File: config.mk
export PLATFORM = ihp-sg13g2
export DESIGN_NAME = m_axi_dma_cfg_write
export DESIGN_NICKNAME = d
export VERILOG_FILES = /design/src/rtl/m_axi_dma_cfg_write_pkg.sv /design/src/rtl/m_axi_dma_cfg_write_axil_wr_beat.sv /design/src/rtl/m_axi_dma_cfg_write.sv
export SDC_FILE = /design/constraint.sdc
export NUM_CORES = 1
export LEC_CHECK = 0
export BUFFER_PORTS_ARGS = -buffer_cell sg13g2_buf_2
export CAP_MARGIN = 5
export CORE_MARGIN = 24
export CORE_UTILIZATION = 50
export CTS_CLUSTER_SIZE = 6
export DETAILED_ROUTE_END_ITERATION = 7
export GPL_TIMING_DRIVEN = 0
export PLACE_DENSITY_LB_ADDON = 0.08
export RECOVER_POWER = 25
export SYNTH_ARGS = -nofsm -noshare
export SYNTH_HDL_FRONTEND = slang
export SYNTH_SLANG_ARGS = --single-unit
File: constraint.sdc
create_clock -name clk -period 1.5 [get_ports clk]
set_clock_uncertainty 0.1 [all_clocks]
set_input_delay 0.15 -clock clk [delete_from_list [all_inputs] [get_ports clk]]
set_output_delay 0.15 -clock clk [all_outputs]
set_load 0.01 [all_outputs]
File: src/rtl/m_axi_dma_cfg_write_pkg.sv
// Shared definitions for the DMA configuration write engine: register map,
// control word, AXI response code and state encodings.
package m_axi_dma_cfg_write_pkg;

   // DMA register offsets, relative to the DMA base address
   localparam logic [7:0] MM2S_DMACR_OFF  = 8'h00;
   localparam logic [7:0] S2MM_DMACR_OFF  = 8'h30;
   localparam logic [7:0] MM2S_SA_OFF     = 8'h18;
   localparam logic [7:0] S2MM_DA_OFF     = 8'h48;
   localparam logic [7:0] S2MM_LENGTH_OFF = 8'h58;
   localparam logic [7:0] MM2S_LENGTH_OFF = 8'h28;

   // Control register value that sets the run/stop bit
   localparam logic [31:0] DMACR_RUN = 32'h0000_0001;

   localparam logic [1:0] AXI_RESP_OKAY = 2'b00;

   // Index of the final register write in the programming sequence
   localparam logic [2:0] LAST_STEP = 3'd5;

   typedef enum logic [1:0] {
      S_IDLE,
      S_ADDR_DATA,
      S_RESP,
      S_DONE
   } state_t;

   typedef enum logic [1:0] {
      BEAT_IDLE,
      BEAT_REQ,
      BEAT_RESP
   } beat_state_t;

endpackage

File: src/rtl/m_axi_dma_cfg_write_axil_wr_beat.sv
// One AXI4-Lite single-beat write: raises AW and W together, lets each drop on
// its own handshake, then waits for the B response.
module axil_wr_beat #(
   parameter int ADDR_WIDTH = 32,
   parameter int DATA_WIDTH = 32
) (
   input  logic                    clk,
   input  logic                    reset,
   input  logic                    start,
   input  logic [ADDR_WIDTH-1:0]   addr,
   input  logic [DATA_WIDTH-1:0]   data,
   output logic                    req_done,
   output logic                    done,
   output logic [1:0]              resp,
   output logic [ADDR_WIDTH-1:0]   awaddr,
   output logic                    awvalid,
   input  logic                    awready,
   output logic [DATA_WIDTH-1:0]   wdata,
   output logic [DATA_WIDTH/8-1:0] wstrb,
   output logic                    wvalid,
   input  logic                    wready,
   input  logic [1:0]              bresp,
   input  logic                    bvalid,
   output logic                    bready
);
   import m_axi_dma_cfg_write_pkg::*;

   beat_state_t phase;
   logic        aw_ok;
   logic        w_ok;

   // A channel counts as finished once its valid is low or is being accepted now
   assign aw_ok    = ~awvalid | awready;
   assign w_ok     = ~wvalid | wready;
   assign req_done = (phase == BEAT_REQ) & aw_ok & w_ok;
   assign done     = (phase == BEAT_RESP) & bvalid;
   assign resp     = bresp;
   assign wstrb    = '1;

   // Request/response sequencing; address and data are frozen while their valid is high
   always_ff @(posedge clk) begin
      if (reset) begin
         phase   <= BEAT_IDLE;
         awvalid <= 1'b0;
         wvalid  <= 1'b0;
         bready  <= 1'b0;
         awaddr  <= '0;
         wdata   <= '0;
      end else begin
         case (phase)
            BEAT_IDLE: begin
               if (start) begin
                  awaddr  <= addr;
                  wdata   <= data;
                  awvalid <= 1'b1;
                  wvalid  <= 1'b1;
                  phase   <= BEAT_REQ;
               end
            end
            BEAT_REQ: begin
               if (awvalid && awready) begin
                  awvalid <= 1'b0;
               end
               if (wvalid && wready) begin
                  wvalid <= 1'b0;
               end
               if (req_done) begin
                  bready <= 1'b1;
                  phase  <= BEAT_RESP;
               end
            end
            BEAT_RESP: begin
               if (bvalid) begin
                  bready <= 1'b0;
                  phase  <= BEAT_IDLE;
               end
            end
            default: begin
               phase <= BEAT_IDLE;
            end
         endcase
      end
   end

endmodule

File: src/rtl/m_axi_dma_cfg_write.sv
// DMA configuration write engine: latches one transfer descriptor and programs
// the DMA with six register writes, S2MM armed before MM2S, then pulses done/err.
module m_axi_dma_cfg_write #(
   parameter int                         GLOB_ADDR_WIDTH      = 32,
   parameter int                         GLOB_DATA_WIDTH      = 32,
   parameter int                         BANK1_SRC_ADDR_WIDTH = 32,
   parameter int                         BANK1_SRC_SIZE_WIDTH = 26,
   parameter int                         BANK1_DST_ADDR_WIDTH = 32,
   parameter int                         BANK1_DST_SIZE_WIDTH = 26,
   parameter logic [GLOB_ADDR_WIDTH-1:0] DMA_BASE_ADDR        = '0
) (
   input  logic                            clk,
   input  logic                            reset,
   input  logic                            cmd_valid,
   output logic                            cmd_ready,
   input  logic [BANK1_SRC_ADDR_WIDTH-1:0] cmd_src_addr,
   input  logic [BANK1_SRC_SIZE_WIDTH-1:0] cmd_src_size,
   input  logic [BANK1_DST_ADDR_WIDTH-1:0] cmd_dst_addr,
   input  logic [BANK1_DST_SIZE_WIDTH-1:0] cmd_dst_size,
   output logic                            done,
   output logic                            err,
   output logic [GLOB_ADDR_WIDTH-1:0]      M_AXI_AWADDR,
   output logic                            M_AXI_AWVALID,
   input  logic                            M_AXI_AWREADY,
   output logic [GLOB_DATA_WIDTH-1:0]      M_AXI_WDATA,
   output logic [GLOB_DATA_WIDTH/8-1:0]    M_AXI_WSTRB,
   output logic                            M_AXI_WVALID,
   input  logic                            M_AXI_WREADY,
   input  logic [1:0]                      M_AXI_BRESP,
   input  logic                            M_AXI_BVALID,
   output logic                            M_AXI_BREADY
);
   import m_axi_dma_cfg_write_pkg::*;

   state_t                          state;
   logic [2:0]                      step;
   logic                            beat_start;
   logic                            beat_req_done;
   logic                            beat_done;
   logic [1:0]                      beat_resp;
   logic [BANK1_SRC_ADDR_WIDTH-1:0] src_addr_q;
   logic [BANK1_SRC_SIZE_WIDTH-1:0] src_size_q;
   logic [BANK1_DST_ADDR_WIDTH-1:0] dst_addr_q;
   logic [BANK1_DST_SIZE_WIDTH-1:0] dst_size_q;
   logic [7:0]                      wr_offset;
   logic [GLOB_DATA_WIDTH-1:0]      wr_data;
   logic [GLOB_ADDR_WIDTH-1:0]      wr_addr;

   // Register map walk: control words first, then addresses, then S2MM length before MM2S length
   always_comb begin
      wr_offset = MM2S_DMACR_OFF;
      wr_data   = GLOB_DATA_WIDTH'(DMACR_RUN);
      case (step)
         3'd0: begin
            wr_offset = MM2S_DMACR_OFF;
            wr_data   = GLOB_DATA_WIDTH'(DMACR_RUN);
         end
         3'd1: begin
            wr_offset = S2MM_DMACR_OFF;
            wr_data   = GLOB_DATA_WIDTH'(DMACR_RUN);
         end
         3'd2: begin
            wr_offset = MM2S_SA_OFF;
            wr_data   = GLOB_DATA_WIDTH'(src_addr_q);
         end
         3'd3: begin
            wr_offset = S2MM_DA_OFF;
            wr_data   = GLOB_DATA_WIDTH'(dst_addr_q);
         end
         3'd4: begin
            wr_offset = S2MM_LENGTH_OFF;
            wr_data   = GLOB_DATA_WIDTH'(dst_size_q);
         end
         3'd5: begin
            wr_offset = MM2S_LENGTH_OFF;
            wr_data   = GLOB_DATA_WIDTH'(src_size_q);
         end
         default: begin
            wr_offset = MM2S_DMACR_OFF;
            wr_data   = GLOB_DATA_WIDTH'(DMACR_RUN);
         end
      endcase
   end

   assign wr_addr = DMA_BASE_ADDR + GLOB_ADDR_WIDTH'(wr_offset);

   // Descriptor sequencer; a zero-length descriptor is rejected without touching the bus
   always_ff @(posedge clk) begin
      if (reset) begin
         state      <= S_IDLE;
         step       <= 3'd0;
         cmd_ready  <= 1'b1;
         done       <= 1'b0;
         err        <= 1'b0;
         beat_start <= 1'b0;
         src_addr_q <= '0;
         src_size_q <= '0;
         dst_addr_q <= '0;
         dst_size_q <= '0;
      end else begin
         done       <= 1'b0;
         err        <= 1'b0;
         beat_start <= 1'b0;
         case (state)
            S_IDLE: begin
               if (cmd_valid && cmd_ready) begin
                  src_addr_q <= cmd_src_addr;
                  src_size_q <= cmd_src_size;
                  dst_addr_q <= cmd_dst_addr;
                  dst_size_q <= cmd_dst_size;
                  step       <= 3'd0;
                  cmd_ready  <= 1'b0;
                  if ((cmd_src_size == '0) || (cmd_dst_size == '0)) begin
                     state <= S_DONE;
                     done  <= 1'b1;
                     err   <= 1'b1;
                  end else begin
                     state      <= S_ADDR_DATA;
                     beat_start <= 1'b1;
                  end
               end
            end
            S_ADDR_DATA: begin
               if (beat_req_done) begin
                  state <= S_RESP;
               end
            end
            S_RESP: begin
               if (beat_done) begin
                  if (beat_resp != AXI_RESP_OKAY) begin
                     state <= S_DONE;
                     done  <= 1'b1;
                     err   <= 1'b1;
                  end else if (step == LAST_STEP) begin
                     state <= S_DONE;
                     done  <= 1'b1;
                  end else begin
                     step       <= step + 3'd1;
                     beat_start <= 1'b1;
                     state      <= S_ADDR_DATA;
                  end
               end
            end
            S_DONE: begin
               state     <= S_IDLE;
               cmd_ready <= 1'b1;
            end
            default: begin
               state     <= S_IDLE;
               cmd_ready <= 1'b1;
            end
         endcase
      end
   end

   axil_wr_beat #(
      .ADDR_WIDTH (GLOB_ADDR_WIDTH),
      .DATA_WIDTH (GLOB_DATA_WIDTH)
   ) u_beat (
      .clk      (clk),
      .reset    (reset),
      .start    (beat_start),
      .addr     (wr_addr),
      .data     (wr_data),
      .req_done (beat_req_done),
      .done     (beat_done),
      .resp     (beat_resp),
      .awaddr   (M_AXI_AWADDR),
      .awvalid  (M_AXI_AWVALID),
      .awready  (M_AXI_AWREADY),
      .wdata    (M_AXI_WDATA),
      .wstrb    (M_AXI_WSTRB),
      .wvalid   (M_AXI_WVALID),
      .wready   (M_AXI_WREADY),
      .bresp    (M_AXI_BRESP),
      .bvalid   (M_AXI_BVALID),
      .bready   (M_AXI_BREADY)
   );

endmodule

# Yosys cells after proc, flatten, opt, wreduce, memory -nomap -nowiden
# Cells that the tools add are included.
# word_totals
inputBits,124
output_inout_bits,74
reg_bits,170
# op_classes
addsub,1
eq_ne,20
n_reduce_logical,22
bitwise_logic,7
n_mux,42
# op_table
cell,count
$pmux W32 S4,1
$logic_not A26 Y1,2
$pmux W7 S5,1
$ne A2 B2 Y1 const B,10
$mux W1,18
$mux W2,8
$reduce_and A3 Y1,5
$pmux W1 S2,7
$mux W3,4
$reduce_bool A2 Y1,5
$pmux W2 S4,1
$eq A2 B2 Y1 const B,3
$eq A3 B2 Y1 const B,2
$eq A3 B3 Y1 const B,2
$pmux W2 S3,1
$pmux W3 S2,1
$reduce_and A2 Y1,3
$reduce_and A5 Y1,1
$eq A2 B1 Y1 const B,2
$logic_not A2 Y1,2
$add A3 B1 Y3 const B,1
$and A1 B1 Y1,3
$eq A3 B1 Y1 const B,1
$logic_and A1 B1 Y1,3
other kinds (3),5

# Logic depth before layout (Yosys ltp)
# Gate-level depths: netlist (run 1).
# depth
ltp_word,6
mapped_depth,8

# Cells and area by module
# Synthesis (run 1) repeated with hierarchy kept, for this count alone.
# hier_totals
hier_cells,1023
hier_area_um2,18357.7
# modules_own_cells
mod,seq_area_each_um2,cells_per_inst,area_each_um2,instances
m_axi_dma_cfg_write,6123.6,705,11902.1,1
axil_wr_beat,3380.2,318,6455.6,1

# Worst setup path after synthesis (run 1)
# OpenSTA, ideal clock, no wires.
# synth_path
kind,register to register
startpoint,reg state[0]
endpoint,reg done
synth_period_minus_slack_ns,1.151
path_slack_ns,0.349
path_buffers,3
path_stages_with_launch,8
required_time_ns,1.272
t_arrival_ns,0.922
cell_sequence,dfrbpq_1 buf_4 nand3b_1 or2_1 buf_4 buf_8 or4_1 o21ai_1
# synth_via
elab_chain_len,2
elab_cells_between_ends,3
# synth_rtl
element,line,text
from (decl),m_axi_dma_cfg_write.sv:35,state_t state;
from (signal assigned),m_axi_dma_cfg_write.sv:90,state <= S_IDLE;
from (signal assigned),m_axi_dma_cfg_write.sv:114,state <= S_DONE;
from (signal assigned),m_axi_dma_cfg_write.sv:118,state <= S_ADDR_DATA;
$eq A2 B2 Y1 / $logic_not A2 Y1 (equally long branches),m_axi_dma_cfg_write.sv:104,case (state)
$pmux W1 S2 *,m_axi_dma_cfg_write.sv:104,
to (signal assigned),m_axi_dma_cfg_write.sv:101,done <= 1'b0;
to (signal assigned),m_axi_dma_cfg_write.sv:115,done <= 1'b1;
to (signal assigned),m_axi_dma_cfg_write.sv:132,done <= 1'b1;
to (decl),m_axi_dma_cfg_write.sv:20,"output logic done,"
# Mark *: on every way between the ends. The rest lies on a longest branch, timed or not.
# A chain may end at the register's enable or synchronous reset.

# Final worst setup path (run 1)
# layout_path
startpoint,in cmd_dst_size[25]
endpoint,reg err
# layout_via
elab_chain_len,5
# layout_rtl
element,line,text
from (decl),m_axi_dma_cfg_write.sv:19,"input logic [BANK1_DST_SIZE_WIDTH-1:0] cmd_dst_size,"
$logic_not A26 Y1,m_axi_dma_cfg_write.sv:113,if ((cmd_src_size == '0) || (cmd_dst_size == '0)) begin
$logic_or A1 B1 Y1,m_axi_dma_cfg_write.sv:113,
$mux W1,m_axi_dma_cfg_write.sv:113,
$mux W1,m_axi_dma_cfg_write.sv:106,if (cmd_valid && cmd_ready) begin
$pmux W1 S2,m_axi_dma_cfg_write.sv:104,
to (signal assigned),m_axi_dma_cfg_write.sv:102,err <= 1'b0;
to (signal assigned),m_axi_dma_cfg_write.sv:116,err <= 1'b1;
to (signal assigned),m_axi_dma_cfg_write.sv:133,err <= 1'b1;
to (decl),m_axi_dma_cfg_write.sv:21,"output logic err,"
# Every way passes these cells.

==> results of run 1 <==
[registers in the layout (all words and copies together), names as in the netlist]
register and count:
beat_start 1, cmd_ready 1, done 1, u_beat.bready 1, src_addr_q 32, step 3, dst_addr_q 32, u_beat.phase 2
u_beat.wvalid 1, state 2, u_beat.awaddr 4, err 1, dst_size_q 26, src_size_q 26, u_beat.wdata 32, u_beat.awvalid 1
[repair_timing]
item / 4_1_cts / 5_1_grt
setup buffers: 2 / 3
gates resized for setup: 55 / 58
pin swaps: 1 / 10
hold buffers: 124 / 0
endpoints found under the hold margin: 124 / 0
setup endpoints to repair: 133 / 122
[worst max-delay path, cell delays in order]
cell           delay, ns
dlygate4sd3_1       0.37
buf_2               0.09
nor4_1              0.28
and4_1              0.22
a22oi_1             0.18
or4_1               0.22
o21ai_1             0.05
[final cells by class]
| cell class | count | area, um^2 | share of cell area, % |
|---|---|---|---|
| clock buffers | 49 | 1500 | 6.74 |
| plain buffers | 101 | 998 | 4.47 |
| tie cells | 198 | 1440 | 6.44 |
| clock inverters | 6 | 32.7 | 0.146 |
| repair buffers | 360 | 4380 | 19.6 |
| inverters | 9 | 49.0 | 0.219 |
| multi-input cells | 611 | 5790 | 25.9 |
| flip-flops and latches | 166 | 8130 | 36.4 |
[cells in the final DEF, fill, tap and decap left out, types with 6 or more instances in the layout]
cell	count
nand2_1	231
tiehi	170
dfrbpq_1	166
buf_2	164
buf_1	139
a21oi_1	130
dlygate4sd3_1	124
mux2_1	50
nor2_1	48
buf_8	46
nor3_1	33
tielo	28
a221oi_1	27
buf_16	24
inv_1	15
buf_4	13
nor2b_1	12
o21ai_1	12
nor4_1	12
a22oi_1	10
nand2_2	9
nand2b_1	7
a21oi_2	6
[path summary, 6_finish.rpt]
path,startpoint,end,slack (ns),cells past startpoint
setup reg to reg,step[1]$_SDFFE_PP0P_,u_beat.wdata[9]$_SDFFE_PP0P_,0.09,7
hold / removal,reset,cmd_ready$_SDFFE_PP1P_,0.18,4
hold reg to reg,src_addr_q[30]$_SDFFE_PP0P_,src_addr_q[30]$_SDFFE_PP0P_,0.20,2
setup / recovery,cmd_dst_size[25],err$_SDFF_PP0_,0.07,7
[power by group]
group          total [uW]  internal, uW  switching [uW]
Sequential           6590          6470             124
Clock                4660          3170            1480
Combinational        1750           861             884
Total               13000         10500            2490
[metrics by stage]
stage	TNS [ns]	hold slack [ns]	area (um^2)	util, %
after floorplan	0	0.156	16200	-
after global placement	0	0.185	17700	61.9
after detailed placement	-39.64	0.189	18200	63.6
after CTS	0	0.140	22000	77.0
after global routing	-0.0168	0.201	22300	78.1
final	0	0.176	22300	78.1
[kinds of logic after synthesis]
group                     Yosys count
buffers and inverters             113
and+or+nand+nor                   373
DFF                               166
AOI/OAI and AO/OA                 187
other                               2
xor gates and xnor gates            1
muxes                              50
[Yosys cell counts, types with 8 or more instances]
cell type,n
a221oi_1,27
nor2_1,48
buf_2,30
a22oi_1,10
nor4_1,12
dfrbpq_1,166
mux2_1,50
buf_4,8
nor2b_1,14
buf_1,65
inv_1,9
a21oi_1,136
o21ai_1,12
nor3_1,33
nand2_1,240
[per-layer routing]
| metal | global-route usage [%] | part of all wire, % |
|---|---|---|
| Metal3 | 18.9 | 42 |
| Metal4 | 1.23 | 6.2 |
| Metal5 | 0 | 0.088 |
| Metal2 | 30.6 | 52 |
==> qor.txt, run 1 <==
# Max-Cap Violations: 0
CTS H-tree lvls: 5
initial DRC count: 573
global route overflow: 0
Final setup viols: 0
failing checks: fanout limit
crit end category: flop
fmax: 0.701 GHz
layout cell share with drive strength beyond 1: 17.8%
tap cells: 0
DP Worst Slack: -0.672 ns
PwrDens: 582 nW/um^2
area share of the largest cell type after synthesis: 55.0%
GP Congestion: 0.565
slew margin rel.: 85.4%
DRC viols: 0
number of global-route vias before repair: 8599
post-synth top area cell: dfrbpq_1
pins over their fanout limit: 1
Syn Inst Count: 892
dpl cells: 1319
Crit Path Class: in -> reg
largest net degree at the start of global routing: 17
Worst-Margin Slew: 0.366 ns
Clk Latency, worst-skew pair: 0.37 ns
flops & latches, synth: 166
min Tclk post-route: 1.43 ns
HP Class: in -> reg
dominant cells by area after synthesis: dfrbpq_1 55%, nand2_1 12%, a21oi_1 8.3%
total power: 13000 uW
Core ar.: 28600 um^2
Max Buffers Root-to-Sink: 3
first-pass GRT wire length: 65800 um
gr usage total: 12.3%
Worst Setup Start Kind: primary input
WP data required: 1.64 ns
synthesis-to-finish area growth: 50.9%
post-synthesis sequential area ratio: 55.0%
Routed Antenna Nets: 0
DRT Pass-1 Iters: 5
hpwl dp: 33600 um
Initial Util: 51.8%
Metal3 wire length: 19100 um
synth unique cells: 30
Worst Path Max Fanout: 3
die area: 48400 um^2
initial antenna violation count: 0
top_reg_cell synth: dfrbpq_1
status: finished, violations left
RSZ-0062 raised after global routing: true
Tcrit/Tclk final: 95.1%
die width: 220 um
endpoints failing hold: 0
Yosys warnings: 1
Non-Filler Instances: 1500
largest family of logic cells by synthesized area: simple AND/OR/NAND/NOR gates
site row count: 44
root buffer cell: buf_8
Sink Count: 166
DRT Wirelength: 45400 um
VDD IR max: 14.5 mV
port bufs: 164
Clock transition at path regs: 0.03 ns
IO Count: 198
Metal4 wire length: 2810 um
Final Max Slew Viols: 0
Metal2 WL: 23400 um
Netlist Area Pre-Place: 14800 um^2
Avg Cell Area, Syn: 16.6 um^2
Ant. Diodes: 0
Nets: 1620
post-synthesis mux area share: 6.13%
setup ws final: 0.0729 ns
xor/xnor share of the synthesized area: 0.0981%
leakage power: 0.580 uW
Fillers: 1149
routed len/inst: 30.2 um
total CTS buffers: 49
Compound-Gate Fraction of Synth Area: 12.6%
Chip Height: 220 um
simple-gate share of the synthesized area: 19.8%
Worst EP arrival: 1.57 ns
DR vias: 8448
CTS tree: built
vias per inst: 5.63
(Power assumes the default switching activity.)
==> run 2: changes to the inputs <==
--- a/config.mk
+++ b/config.mk
@@ -11,7 +11,6 @@
 export CORE_UTILIZATION = 50
 export CTS_CLUSTER_SIZE = 6
 export DETAILED_ROUTE_END_ITERATION = 7
-export GPL_TIMING_DRIVEN = 0
 export PLACE_DENSITY_LB_ADDON = 0.08
 export RECOVER_POWER = 25
 export SYNTH_ARGS = -nofsm -noshare
==> qor.txt, run 2 (same netlist as run 1, synthesis figures left out) <==
Clk Latency, worst-skew pair: 0.37 ns
port bufs: 165
Worst R2R Start: state[0]$_SDFFE_PP0P_
DR vias: 7752
status: finished, violations left
crit end category: flop
Chip Height: 220 um
Critical Path, Cell by Cell: dlygate4sd3_1 > buf_2 > nand3b_1 > buf_4 > buf_1 > or2_2 > buf_4 > buf_4 > buf_2 > nand2_1 > a21oi_1
slowest CP cell: dlygate4sd3_1
RSZ-0062 raised after global routing: true
endpoints failing hold: 0
routed len/inst: 25.3 um
# Max-Cap Violations: 0
Sink Count: 166
die area: 48400 um^2
most frequent cells in the layout: 240 x nand2_1, 170 x tiehi, 166 x dfrbpq_1, 144 x buf_1, 139 x buf_2
layout cell share with drive strength beyond 1: 14.2%
DRC viols: 0
IO Count: 198
failing checks: fanout limit
global route overflow: 0
WP data required: 1.63 ns
Metal3 wire length: 15500 um
DRT Pass-1 Iters: 5
slew margin rel.: 88.6%
pins over their fanout limit: 1
Final Max Slew Viols: 0
Tcrit/Tclk final: 95.1%
Metal4 wire length: 1870 um
site row count: 44
Crit path top cell by count: buf_4
largest net degree at the start of global routing: 17
PwrDens: 585 nW/um^2
first-pass GRT wire length: 56700 um
number of global-route vias before repair: 8258
Setup crit end: src_size_q[21]$_SDFFE_PP0P_
initial antenna violation count: 0
Ant. Diodes: 0
fmax: 0.701 GHz
most common cell after layout, fill and taps aside: nand2_1
Final setup viols: 0
Nets: 1582
Routed Antenna Nets: 0
tap cells: 0
total CTS buffers: 49
VDD IR max: 27.1 mV
hpwl dp: 26700 um
DRT Wirelength: 36900 um
Core ar.: 28600 um^2
Worst Path Max Fanout: 8
R2R setup slack: 0.10 ns
synthesis-to-finish area growth: 45.5%
setup total negative slack: 0 ns
reg-to-reg endpoint: src_size_q[21]$_SDFFE_PP0P_
leakage power: 0.603 uW
HP Class: in -> reg
GP Congestion: 0.568
min Tclk post-route: 1.43 ns
initial DRC count: 367
Clock transition at path regs: 0.03 ns
Reg2Reg Depth: 9
slowest stage delay, CP: 0.36 ns
die width: 220 um
Max Buffers Root-to-Sink: 3
vias per inst: 5.30
Worst EP arrival: 1.56 ns
Largest regs: dst_addr_q: 32 flops, src_addr_q: 32 flops, u_beat.wdata: 32 flops
root buffer cell: buf_8
Metal2 WL: 19600 um
Worst-Margin Slew: 0.285 ns
Core Util, Final: 75.3%
CTS H-tree lvls: 5
Crit Path Class: in -> reg
Initial Util: 51.8%
CTS tree: built
gr usage total: 10.2%
Worst Setup Start Kind: primary input
crit path from: cmd_valid
## run 2: how the worst min path moves through the flow
| stage | from | to | slack (ns) | cells after the start |
|---|---|---|---|---|
| CTS | M_AXI_BRESP[0] | beat_start$_SDFF_PP0_ | 0.01 | 6 |
| global placement | src_size_q[23]$_SDFFE_PP0P_ | src_size_q[23]$_SDFFE_PP0P_ | 0.18 | 2 |
| global route | M_AXI_BRESP[0] | beat_start$_SDFF_PP0_ | 0.05 | 6 |
| floorplan | cmd_dst_addr[0] | dst_addr_q[0]$_SDFFE_PP0P_ | 0.16 | 2 |
| detailed placement | dst_size_q[20]$_SDFFE_PP0P_ | dst_size_q[20]$_SDFFE_PP0P_ | 0.19 | 2 |
| finish | M_AXI_BRESP[0] | beat_start$_SDFF_PP0_ | 0.05 | 6 |
## run 2: what timing repair did
action | 4_1_cts | 5_1_grt
setup buffers | 2 | 2
pin swaps | 1 | 1
gates resized for setup | 0 | 2
endpoints found under the setup margin | 15 | 43
endpoints found under the hold margin | 127 | 0
hold buffers | 123 | 0
## run 2: area by class of cell
cell class / count / area, um^2
Clock inverter: 6 / 32.7
Fill cell: 1248 / 7060
Inverter: 9 / 49.0
Tie cell: 198 / 1440
Sequential cell: 166 / 8130
Multi-Input combinational cell: 611 / 5720
Timing Repair Buffer: 423 / 4650
Clock buffer: 49 / 1500
## run 2: where the power goes
part / internal [uW] / switching [uW]
Clock: 3170 / 1450
Combinational: 660 / 727
Sequential: 6470 / 119
## run 2: per-layer routing
metal   share of wire (%)  vias to the layer above  global-route usage, %
Metal5              0.016                        -                      0
Metal4                5.1                        4                  0.965
Metal3                 42                      197                   15.4
Metal2                 53                     3468                   25.9
Metal1                  -                     4083                      -
## run 2: worst max-delay path: cells and delay by family
kind	cells	cell delay [ns]
simple gates	3	0.27
compound gates	1	0.11
buf+inv	7	1.03
## run 2: metrics by stage
stage,cells,power (uW),hold slack [ns],area [um^2],worst slack (ns)
5_1_grt,1462,13000,0.0525,21500,-0.0149
6_report,1462,12600,0.0503,21500,0.0738
3_3_place_gp,1278,7780,0.182,18000,0.0720
4_1_cts,1460,12600,0.0146,21600,0.0360
2_1_floorplan,1088,7320,0.156,16200,0.349
3_5_place_dp,1280,7800,0.188,18000,-0.0480
==> run 3: changes to the inputs <==
==> constraint.sdc (replaced) <==
create_clock -name clk -period 1.5 [get_ports clk]
set_clock_uncertainty 0.1 [all_clocks]
set_input_delay 0.075 -clock clk [delete_from_list [all_inputs] [get_ports clk]]
set_output_delay 0.075 -clock clk [all_outputs]
set_load 0.01 [all_outputs]
==> qor.txt, run 3 (same netlist as run 1, synthesis figures left out) <==
Max Buffers Root-to-Sink: 3
largest net degree at the start of global routing: 17
Fillers: 1264
initial DRC count: 358
Core ar.: 28600 um^2
leakage power: 0.606 uW
DR vias: 7742
Final Max Slew Viols: 0
Crit Path Class: reg -> reg
DRT Wirelength: 36600 um
die area: 48400 um^2
DRC viols: 0
min Tclk post-route: 1.39 ns
failing checks: fanout limit
most common cell after layout, fill and taps aside: nand2_1
VDD IR max: 7.48 mV
area of the multi-input gates: 5710 um^2
Hold WS: 0.151 ns
Clk Latency, worst-skew pair: 0.37 ns
slowest CP cell: buf_1
HP Class: in -> reg
Worst-Margin Slew: 0.380 ns
global route overflow: 0
DRT Pass-1 Iters: 4
PwrDens: 587 nW/um^2
CTS tree: built
number of global-route vias before repair: 8102
site row count: 44
GP Congestion: 0.562
setup total negative slack: 0 ns
CTS H-tree lvls: 5
layout cell share with drive strength beyond 1: 14.0%
pins over their fanout limit: 1
fmax: 0.720 GHz
slew margin rel.: 84.8%
Tcrit/Tclk final: 92.6%
Initial Util: 51.8%
tap cells: 0
RSZ-0062 raised after global routing: false
root buffer cell: buf_8
endpoints failing hold: 0
routed len/inst: 25.1 um
hpwl dp: 27300 um
Routed Antenna Nets: 0
Critical Path, Cell by Cell: nor2b_1 > and2_1 > buf_1 > buf_2 > nor2_1 > nor3_1
gr usage total: 10.0%
Sink Count: 166
total CTS buffers: 49
Worst Path Max Fanout: 8
port bufs: 165
Largest regs: dst_addr_q: 32 flops, src_addr_q: 32 flops, u_beat.wdata: 32 flops
Final setup viols: 0
first-pass GRT wire length: 55200 um
Ant. Diodes: 0
sequential cell area: 8130 um^2
vias per inst: 5.32
Worst Setup Start Kind: flop
slowest stage delay, CP: 0.24 ns
Clock transition at path regs: 0.03 ns
synthesis-to-finish area growth: 44.7%
die width: 220 um
IO Count: 198
# Max-Cap Violations: 0
Worst EP arrival: 1.52 ns
WP data required: 1.63 ns
most frequent cells in the layout: 240 x nand2_1, 170 x tiehi, 166 x dfrbpq_1, 144 x buf_2, 138 x buf_1
initial antenna violation count: 0
status: finished, violations left
Chip Height: 220 um
crit end category: flop
Nets: 1575
==> run 3: changes by cell type in the layout (fill, tap and decap cells not counted), sizes merged <==
cell,before,now
buf,349,340
dlygate4sd3,123,125
==> run 3: cell type report <==
type                    instances  area share [%]
tie cells                     198            6.71
inverters                       9           0.229
clock inverters                 6           0.153
flip-flops and latches        166            38.0
clock buffers                  49            7.02
repair buffers                416            21.2
multi-input cells             611            26.7
==> run 3: layer usage <==
metal,wire length (um),GRT usage (%),vias to the layer above
Metal5,0,0,-
Metal4,1630,0.692,0
Metal3,15400,15.2,184
Metal2,19500,25.4,3492
Metal1,-,-,4066
==> run 3: path summary, 6_finish.rpt <==
kind                                     start                      endpoint  slack (ns)  cells past startpoint
hold reg to reg     src_size_q[2]$_SDFFE_PP0P_    src_size_q[2]$_SDFFE_PP0P_        0.19                      2
setup / recovery  u_beat.phase[1]$_SDFFE_PP0P_  u_beat.wdata[5]$_SDFFE_PP0P_        0.11                      6
hold / removal                 cmd_src_addr[8]    src_addr_q[8]$_SDFFE_PP0P_        0.15                      4
setup reg to reg  u_beat.phase[1]$_SDFFE_PP0P_  u_beat.wdata[5]$_SDFFE_PP0P_        0.11                      6
==> run 3: report_power, final <==
| group | switching (uW) | internal, uW |
|---|---|---|
| Sequential | 119 | 6470 |
| Combinational | 719 | 647 |
| Clock | 1450 | 3170 |
| Total | 2290 | 10300 |
==> run 3: critical path, delay by kind of cell, from the launching register on <==
kind,cells,cell delay (ns)
flops,1,0.21
buf+inv,2,0.40
simple gates,4,0.53
==> run 3: per-stage QoR <==
| step | cells | util [%] | total power (uW) | setup slack (ns) | instance area [um^2] |
|---|---|---|---|---|---|
| final | 1455 | 74.9 | 12600 | 0.112 | 21400 |
| after global routing | 1455 | 74.9 | 13000 | 0.0103 | 21400 |
| after CTS | 1455 | 75.3 | 12600 | 0.145 | 21500 |
| after detailed placement | 1275 | 62.7 | 7800 | 0.147 | 17900 |
| after global placement | 1275 | 62.7 | 7770 | 0.156 | 17900 |
| after floorplan | 1088 | - | 7320 | 0.349 | 16200 |
==> run 3: what timing repair did <==
item,CTS,global route
setup buffers,0,0
hold endpoints to repair,135,0
hold buffers,125,0
resized for setup,0,0
